===== src/rtl/lsu_rmw.sv =====
// Load/store unit between the memory stage and a word-wide dmem.
// Sub-word stores are done as read-modify-write over two cycles.
module lsu_rmw #(
    parameter int MEM_WORDS = 64
) (
    input  logic        clk,
    input  logic        reset,
    input  logic        req_valid,
    output logic        req_ready,
    input  logic        req_we,
    input  logic [2:0]  req_funct3,
    input  logic [31:0] req_addr,
    input  logic [31:0] req_wdata,
    output logic        resp_valid,
    output logic        resp_err,
    output logic [31:0] resp_rdata,
    output logic        mem_we,
    output logic [3:0]  mem_wmask,
    output logic [31:0] mem_a,
    output logic [31:0] mem_wd,
    input  logic [31:0] mem_rd
);

    typedef enum logic [1:0] {IDLE, ACCESS, WRITE, RESP} state_t;

    state_t      state, state_nx;
    logic        r_we;
    logic [2:0]  r_f3;
    logic [31:0] r_addr, r_wdata;
    logic [31:0] merged_q, rdata_q;
    logic [3:0]  mask_q;

    logic        illegal, misaligned, out_of_range, err;
    logic        sub_store, word_store;
    logic [4:0]  shamt;
    logic [31:0] rd_sh, load_ext, lane32, merged;
    logic [3:0]  sub_mask;

    // Error decode runs off the registered request, so it is stable from ACCESS through RESP.
    assign illegal      = (r_f3 == 3'b011) || (r_f3[2:1] == 2'b11) || (r_f3[2] && r_we);
    assign misaligned   = ((r_f3[1:0] == 2'b01) && r_addr[0]) ||
                          ((r_f3 == 3'b010) && (r_addr[1:0] != 2'b00));
    assign out_of_range = r_addr[31:2] >= 30'(MEM_WORDS);
    assign err          = illegal || misaligned || out_of_range;

    assign sub_store  = r_we && ((r_f3 == 3'b000) || (r_f3 == 3'b001));
    assign word_store = r_we && (r_f3 == 3'b010);

    assign shamt    = {r_addr[1:0], 3'b000};
    assign rd_sh    = mem_rd >> shamt;
    assign sub_mask = ((r_f3 == 3'b000) ? 4'b0001 : 4'b0011) << r_addr[1:0];
    assign lane32   = {{8{sub_mask[3]}}, {8{sub_mask[2]}}, {8{sub_mask[1]}}, {8{sub_mask[0]}}};
    assign merged   = (mem_rd & ~lane32) | ((r_wdata << shamt) & lane32);

    always_comb begin
        load_ext = '0;
        case (r_f3)
            3'b000:  load_ext = {{24{rd_sh[7]}}, rd_sh[7:0]};
            3'b001:  load_ext = {{16{rd_sh[15]}}, rd_sh[15:0]};
            3'b010:  load_ext = mem_rd;
            3'b100:  load_ext = {24'h0, rd_sh[7:0]};
            3'b101:  load_ext = {16'h0, rd_sh[15:0]};
            default: load_ext = '0;
        endcase
    end

    always_ff @(posedge clk or posedge reset) begin
        if (reset) begin
            state    <= IDLE;
            r_we     <= 1'b0;
            r_f3     <= '0;
            r_addr   <= '0;
            r_wdata  <= '0;
            merged_q <= '0;
            rdata_q  <= '0;
            mask_q   <= '0;
        end else begin
            state <= state_nx;
            if (state == IDLE && req_valid) begin
                r_we    <= req_we;
                r_f3    <= req_funct3;
                r_addr  <= req_addr;
                r_wdata <= req_wdata;
            end
            if (state == ACCESS) begin
                rdata_q  <= (!r_we && !err) ? load_ext : '0;
                merged_q <= merged;
                mask_q   <= sub_mask;
            end
        end
    end

    always_comb begin
        state_nx  = state;
        req_ready = 1'b0;
        mem_we    = 1'b0;
        mem_a     = '0;
        mem_wd    = '0;
        mem_wmask = '0;
        case (state)
            IDLE: begin
                req_ready = 1'b1;
                if (req_valid) state_nx = ACCESS;
            end
            ACCESS: begin
                mem_a    = {r_addr[31:2], 2'b00};
                state_nx = RESP;
                if (!err && word_store) begin
                    mem_we    = 1'b1;
                    mem_wd    = r_wdata;
                    mem_wmask = 4'b1111;
                end else if (!err && sub_store) begin
                    state_nx = WRITE;
                end
            end
            WRITE: begin
                mem_a     = {r_addr[31:2], 2'b00};
                mem_we    = 1'b1;
                mem_wd    = merged_q;
                mem_wmask = mask_q;
                state_nx  = RESP;
            end
            RESP: state_nx = IDLE;
            default: state_nx = IDLE;
        endcase
        // Reset kills an in-flight write before the async state clear settles.
        if (reset) mem_we = 1'b0;
    end

    assign resp_valid = (state == RESP);
    assign resp_err   = (state == RESP) && err;
    assign resp_rdata = (state == RESP) ? rdata_q : '0;

endmodule

===== config.mk =====
export PLATFORM = asap7
export DESIGN_NAME = lsu_rmw
export DESIGN_NICKNAME = d
export VERILOG_FILES = /design/src/rtl/lsu_rmw.sv
export SDC_FILE = /design/constraint.sdc
export NUM_CORES = 1
export LEC_CHECK = 0
export ABC_AREA = 0
export BUFFER_PORTS_ARGS = -buffer_cell BUFx2_ASAP7_75t_R
export CAP_MARGIN = 15
export CORE_MARGIN = 1.5
export CORE_UTILIZATION = 48
export CORNER = BC
export DETAILED_ROUTE_END_ITERATION = 12
export PLACE_DENSITY_LB_ADDON = 0.3
export SLEW_MARGIN = 10
export SYNTH_ARGS = -nofsm -noshare
export SYNTH_HDL_FRONTEND = slang
export SYNTH_SLANG_ARGS = --single-unit
export TNS_END_PERCENT = 50

===== constraint.sdc =====
# times in ps, capacitances in fF
create_clock -name clk -period 245 [get_ports clk]
set_input_delay 12.25 -clock clk [delete_from_list [all_inputs] [get_ports clk]]
set_output_delay 12.25 -clock clk [all_outputs]
set_load 1 [all_outputs]

==> results of run 1 <==
[repair_timing]
item,CTS,global route
resized for setup,51,44
hold buffers,259,73
gates cloned,3,2
endpoints found under the hold margin,182,72
setup buffers,12,13
endpoints found under the setup margin,83,83
pin swaps,2,12
[sequential cells by signal (all words and copies together), names as in the netlist]
signal,flops
merged_q,32
state,2
rdata_q,32
r_f3,3
r_we,1
mask_q,4
r_wdata,32
r_addr,32
[power by group through the flow]
stage               clock network (W)  registers (W)  logic (W)
floorplan                           0        0.00159    0.00227
global placement                    0        0.00168    0.00273
detailed placement                  0        0.00169    0.00276
CTS                          0.000825        0.00165    0.00323
global route                 0.000857        0.00169    0.00367
finish                       0.000837        0.00168    0.00355
[kinds of logic (layout without fill, tap and decap cells)]
kind of cell	after synthesis	count (layout)	share of synthesized area [%]
AOI/OAI and AO/OA	318	318	31.1
buffers and inverters	133	689	7.12
DFF	138	138	44.0
other	2	140	0.0735
and+or+nand+nor	235	235	17.7
[layer usage]
metal	GRT usage [%]	part of all wire, %	up-vias
M1	-	-	4132
M2	27.6	28	6247
M3	25.2	51	1364
M4	3.72	16	224
M5	3.79	5.0	2
M6	0	0	0
M7	0	0	-
[cells in the final DEF, fill, tap and decap left out, drive strengths merged]
cell type | Yosys | layout
CKINVDC | 0 | 1
BUF | 76 | 621
OA211 | 34 | 34
AO22 | 28 | 28
OR3 | 8 | 8
AO221 | 24 | 24
AO31 | 1 | 1
AND5 | 2 | 2
AO21 | 72 | 72
OAI21 | 6 | 6
AOI211 | 1 | 1
AO32 | 17 | 17
NOR2 | 81 | 81
OAI22 | 24 | 24
AND4 | 16 | 16
AOI221 | 1 | 1
AND2 | 28 | 28
DFFASRHQN | 138 | 138
AOI21 | 27 | 27
OA21 | 76 | 76
TIELO | 1 | 2
AND3 | 13 | 13
TIEHI | 1 | 138
NAND2 | 83 | 83
AO211 | 7 | 7
INV | 57 | 67
OR2 | 4 | 4
[worst max-delay path, delay by kind of cell (launching register included)]
kind,cells,cell delay (ps)
compound gates,1,14
buf+inv,2,36
flops,1,47
simple gates,4,105
[worst max path at each step]
stage | cells after the start | end | slack (ps)
after floorplan | 7 | rdata_q[10]$_DFFE_PP0P_ | 34
after global placement | 7 | mem_wd[1] | 22
after detailed placement | 7 | mem_wd[9] | 19
after CTS | 7 | mem_wd[9] | -28
after global routing | 7 | mem_wd[9] | -45
final | 7 | mem_wd[9] | -40
[through the flow]
| step | hold slack [ps] | TNS (ps) | instances | total power, W |
|---|---|---|---|---|
| 5_1_grt | -0.348 | -1873 | 1634 | 0.00621 |
| 6_report | 0.373 | -1462 | 1634 | 0.00607 |
| 3_5_place_dp | 28.7 | 0 | 1242 | 0.00444 |
| 2_1_floorplan | 17.1 | 0 | 964 | 0.00386 |
| 4_1_cts | -17.2 | -938 | 1548 | 0.00571 |
| 3_3_place_gp | 28.6 | 0 | 1242 | 0.00442 |
[layout make-up]
class | instances | area (sq um)
clock buffer | 21 | 3.76
clock inverter | 11 | 1.25
fill | 979 | 66.6
inverter | 57 | 2.55
multi-input combinational | 553 | 58.7
sequential | 138 | 52.3
tap | 114 | 3.32
tie | 140 | 6.12
timing repair buffer | 600 | 47.1
==> impl_summary.txt, run 1 <==
----------------------------------------------------
[Drt]
  Wire length on M4 ... around 640 microns
  Drt via density ... 7.32
  Detailed-route wire length per cell ... 2.53 microns
  Wirelength, routed ... 4130 microns
  Vias after detailed routing ... 12,000
  Antenna-violating nets left ... 0
  First drt pass iteration count ... 4
  Number of DRC violations after detailed routing ... 0
  Starting DRT DRC Count ... 574
  WL M3 ... 2120 microns
  M2 Wirelength ... about 1200 microns

[Worst setup path]
  Critical Path AT ... 273 ps
  Category of the worst setup path capture point ... output pin
  Kind of start point of the critical path ... register
  Maximum cell stage delay along the critical path ... 47 ps
  Critical path launch point ... r_addr[13]$_DFFE_PP0P_
  Critical R2R Capture ... rdata_q[26]$_DFFE_PP0P_
  Worst path required time ... 233 ps
  Worst reg2reg path depth ... 6
  Origin of the critical flop-to-flop path ... r_addr[13]$_DFFE_PP0P_
  Cell breakdown of the critical path ... AND4x1, AND5x1, AND4x2, NAND2x2, BUFx6f, OAI22x1, BUFx3
  Setup Crit Path Kind ... reg2out
  Highest-delay cell along the critical path ... DFFASRHQNx1
  Biggest fanout along the worst timing path ... 7
  Reg2Reg Setup Slack ... around 8.6 ps

[Clock network]
  TritonCTS clock tree ... built
  CTS clk-pin slew, worst paths ... 16 ps
  Inserted Clock Buffers ... 17
  Number of levels the H-tree was split into ... 4
  Buffer levels on the longest clock path ... 2
  Sinks on the clock net ... 138
  Clock latency reported for the late side of the worst-skew pair ... 65 ps
  Clock Tree Root ... BUFx4

[Global route]
  Remaining Overflow, GRT ... 0
  Wire length of the first global-routing pass ... about 5500 microns
  Number of global-route vias before repair ... just over 10,000
  Maximum number of pins on one net before global-route repair ... 60
  Gr usage total ... 12.3%

[Timing]
  Rel. slew slack ... just under 50%
  F_max ... about 3500 MHz
  Clock Skew ... around 6 ps
  Setup repair after global routing missed its margin ... true
  Worst-margin pin slew ... around 160 ps
  Period utilisation layout ... 116%
  Pins Over Slew Limit ... 0
  Final setup vio count ... roughly 70
  Fin. Hold Viols ... 0
  Final setup margin ... -40.3 ps
  Min Tclk post-route ... between 200 and 300 ps

[Synthesis]
  Commonest cells in the synthesized netlist ... DFFASRHQNx1 (138), NAND2x1 (83), NOR2x1 (81), OA21x2 (76), AO21x1 (72)
  Biggest area consumer among synthesized cells ... DFFASRHQNx1
  Synth async-reset ratio ... 100%
  Top-area cell type share of the netlist area ... 44.0%
  Post-Synthesis Cells ... 826
  Top area cells in the synthesized netlist ... DFFASRHQNx1 (44%), OA21x2 (6.5%), NAND2x1 (6.1%), NOR2x1 (6.0%), AO21x1 (5.3%)
  Top_reg_cell synth ... DFFASRHQNx1
  Synth warn ... 1
  Synthesized cell area ... 119 sq um
  Netlist cell types ... 34
  Most numerous cell in the Yosys netlist ... DFFASRHQNx1
  Register bit count reported by yosys ... between 100 and 150
  Share of the yosys chip area belonging to registers ... between 40% and 50%
  Syn avg cell area ... 0.144 sq um

[Placement]
  Detailed placement HPWL ... 2490 microns
  Post-DP Area ... 141 sq um
  Count of input and output buffers ... 204
  Minimum setup slack after placement ... 19.3 ps
  Final weighted congestion of routability-driven global placement ... 0.613

[Finish]
  Proportion of layout cells with a drive suffix above 1 ... between 50 and 60%
  P&R area growth vs syn ... 47.2%
  Utilization after layout ... approximately 72%
  Antenna fix cells ... 0
  Post-route cell area ... 175 sq um
  Post-layout nets ... 1,610

[Flow run]
  Max_cap viols ... 0

[Min path]
  Worst hold path endpoint ... r_wdata[24]$_DFFE_PP0P_
  Hold Path Class ... in2reg
  Worst Hold Path Cells ... 5
  Hold wc startpoint ... req_wdata[24]

[Pwr]
  Power share of the combinational group ... 58.6%
  Reg power frac ... between 20% and 30%
  Internal cell power ... 0.00359 W
  Clock share of power ... between 10 and 15%
  Maximum resistive drop on vdd ... ~0.013 V
  P_leak ... 93.0 nW
  Cell Pwr Density ... 34,600 mW/mm^2
  Switching power share of the total ... 40.8%
  Switching power of the nets ... 0.00248 W

[Floorplan]
  Die area ... roughly 350 sq um
  Overall die height ... 18.7 microns
  Core footprint ... 242 sq um
  Boundary pin count ... 207
  Die width ... 18.7 microns
  Initial Util ... 49.2%
  Cell row count ... 57

[Status]
  Run status ... finished with violations
  Violations in the final reports ... negative setup slack

----------------------------------------------------
Note: power is estimated with default switching activity, not from simulation.
==> run 2: changes to the inputs <==
--- a/config.mk
+++ b/config.mk
@@ -9,7 +9,7 @@
 export BUFFER_PORTS_ARGS = -buffer_cell BUFx2_ASAP7_75t_R
 export CAP_MARGIN = 15
 export CORE_MARGIN = 1.5
-export CORE_UTILIZATION = 48
+export CORE_UTILIZATION = 50
 export CORNER = BC
 export DETAILED_ROUTE_END_ITERATION = 12
 export PLACE_DENSITY_LB_ADDON = 0.3
==> run 2 against run 1 <==
Net effect: the flow finishes with violations (negative hold slack, negative setup slack); critical path depth did not move; worst hold slack worse by 0.48 ps; flip-flop and latch count did not move; first-iteration DRC count is 26% lower; fmax up 0.93%; sequential power about the same; clock skew is 1.0 ps lower; via count rose by 1.6%; sequential share of layout area fell by 0.13 points; non-clock buffer count unchanged; largest power group unchanged; register-to-register slack about the same; cell area rose by 0.42%.
==> impl_summary.txt, run 2 (synthesized netlist as in run 1, its figures left out) <==
----------------------------------------------------
[Finish]
  Most used cells in the layout excluding fill and tap cells ... BUFx2 (488), DFFASRHQNx1 (138), TIEHIx1 (138)
  Post-route cell area ... 176 sq um
  Post-route non-filler standard cell count ... 1,632
  P&R area growth vs syn ... 47.9%
  Post-layout nets ... about 1,600
  Proportion of layout cells with a drive suffix above 1 ... between 50% and 60%
  Final-layout fill cell count ... 934
  Most frequent standard cell in the layout excluding fill and tap cells ... BUFx2
  Antenna fix cells ... 0

[Worst setup path]
  Reg2Reg Setup Slack ... 8 ps
  Category of the worst setup path capture point ... output pin
  Worst path required time ... 233 ps
  Setup Crit Path Kind ... reg2out
  WP buf/inv ... 2
  Biggest fanout along the worst timing path ... 8
  Kind of start point of the critical path ... register
  Cell family with most CP delay ... simple AND/OR/NAND/NOR gates
  Critical Path AT ... 270 ps
  Highest-delay cell along the critical path ... DFFASRHQNx1
  Cell breakdown of the critical path ... AND4x1, AND5x1, AND4x2, NAND2x2, BUFx6f, OAI22x1, BUFx3
  Maximum cell stage delay along the critical path ... 47 ps

[Pwr]
  Reg power frac ... 27.2%
  P_leak ... 93.0 nW
  Switching power share of the total ... between 40% and 50%
  Internal cell power ... 0.00363 W
  Maximum resistive drop on vdd ... around 0.017 V
  Clock share of power ... between 10% and 20%
  Switching power of the nets ... 0.00253 W
  Cell Pwr Density ... 35,000 mW/mm^2
  Power share of the combinational group ... 58.2%

[Floorplan]
  Die width ... 18.4 microns
  Initial Util ... 51.1%
  Die area ... 340 sq um
  Cell row count ... 56
  Boundary pin count ... 207
  Core footprint ... 233 sq um
  Overall die height ... 18.4 microns

[Placement]
  Number of placed cells counting well taps ... 1,236
  Final weighted congestion of routability-driven global placement ... just under 0.6
  Post-DP Area ... 141 sq um
  Count of input and output buffers ... 204
  Minimum setup slack after placement ... 20.7 ps
  Detailed placement HPWL ... 2420 microns

[Drt]
  Wirelength, routed ... 4290 microns
  First drt pass iteration count ... 4
  Drt via density ... 7.45
  Antenna-violating nets left ... 0
  Number of DRC violations after detailed routing ... 0
  Starting DRT DRC Count ... 425
  Vias after detailed routing ... between 10,000 and 15,000
  Detailed-route wire length per cell ... 2.63 microns

[Timing]
  Min Tclk post-route ... between 200 and 300 ps
  Clock Skew ... 4.87 ps
  Rel. slew slack ... 63.7%
  Final setup margin ... -37.7 ps
  Final setup vio count ... 42
  Setup repair after global routing missed its margin ... true
  Pins Over Slew Limit ... 0
  Worst hold slack after final layout ... -0.105 ps
  Worst-margin pin slew ... around 120 ps
  Period utilisation layout ... 115%
  F_max ... 3540 MHz
  Fin. Hold Viols ... 1

[Clock network]
  Inserted Clock Buffers ... 17
  Clock latency reported for the late side of the worst-skew pair ... 65 ps
  TritonCTS clock tree ... built
  Number of levels the H-tree was split into ... 4
  Sinks on the clock net ... about 140
  Clock Tree Root ... BUFx4
  CTS clk-pin slew, worst paths ... 15 ps
  Buffer levels on the longest clock path ... 2

[Status]
  Run status ... finished with violations
  Violations in the final reports ... negative hold slack, negative setup slack

[Global route]
  Number of global-route vias before repair ... 10,200
  Global routing M2 resource utilization ... 27.8%
  Gr usage total ... 12.8%
  Gr busiest metal ... M2
  M4 capacity usage during global routing ... 4.42%
  Wire length of the first global-routing pass ... about 5600 microns
  Maximum number of pins on one net before global-route repair ... 60
  M3 Use GR ... roughly a quarter
  Remaining Overflow, GRT ... 0

[Min path]
  Hold Path Class ... in2reg

[Flow run]
  Max_cap viols ... 0

----------------------------------------------------
==> run 2: changes by cell type in the layout (fill, tap and decap cells not counted), sizes merged <==
cell and delta:
INV -1, BUF -1, CKINVDC +2
==> run 2: routing by layer <==
metal | wire [microns] | vias to the layer above | share of wire, %
M7 | 2 | - | 0.047
M4 | 668 | 236 | 16
M2 | 1190 | 6358 | 28
M1 | - | 4132 | -
M3 | 2180 | 1436 | 51
M5 | 248 | 2 | 5.8
M6 | 0 | 2 | 0
==> run 2: path summary, 6_finish.rpt <==
kind | startpoint | end | depth (start not counted)
max | r_addr[21]$_DFFE_PP0P_ | mem_wd[12] | 7
min | mem_rd[28] | merged_q[28]$_DFFE_PP0P_ | 5
max reg2reg | r_addr[1]$_DFFE_PP0P_ | rdata_q[30]$_DFFE_PP0P_ | 6
min reg2reg | merged_q[0]$_DFFE_PP0P_ | merged_q[0]$_DFFE_PP0P_ | 1
max in group asynchronous | reset | r_wdata[26]$_DFFE_PP0P_ | 6
min in group asynchronous | reset | merged_q[9]$_DFFE_PP0P_ | 6
==> run 2: what timing repair did <==
item                                    4_1_cts  5_1_grt
endpoints found under the hold margin       167       78
gates cloned                                  2        3
setup buffers                                11       11
hold buffers                                258       79
endpoints found under the setup margin       69       88
pin swaps                                     1        1
resized for setup                            47       44
==> run 2: power by group through the flow <==
stage | registers, W | clock network, W | logic [W]
3_5_place_dp | 0.00167 | 0 | 0.00275
3_3_place_gp | 0.00167 | 0 | 0.00273
6_report | 0.00168 | 0.000901 | 0.00359
5_1_grt | 0.00168 | 0.000920 | 0.00368
2_1_floorplan | 0.00159 | 0 | 0.00227
4_1_cts | 0.00165 | 0.000885 | 0.00318
==> run 2: metrics by stage <==
stage          setup TNS, ps  power (W)  utilization [%]  hold slack, ps
2_1_floorplan              0    0.00386                -            17.1
3_3_place_gp               0    0.00441             60.4            28.6
3_5_place_dp               0    0.00442             60.4            28.7
4_1_cts                -1300    0.00571             71.9           -17.2
5_1_grt                -1598    0.00629             75.6           -1.91
6_report               -1274    0.00616             75.6          -0.105
==> run 2: layout make-up <==
cell class                 count  area, sq um  area share [%]
timing repair buffer         600         47.0            26.7
clock buffer                  20         3.95            2.25
tie                          140         6.12            3.48
clock inverter                12         1.87            1.06
multi-input combinational    553         58.9            33.5
sequential                   138         52.3            29.7
inverter                      57         2.57            1.46
tap                          112         3.27            1.86
==> run 2: worst register-to-register path, delay by kind of cell, from the launching register on <==
kind / cells / stage delay, ps
AOI/OAI and AO/OA: 4 / 120
buffers and inverters: 2 / 53
DFF: 1 / 49
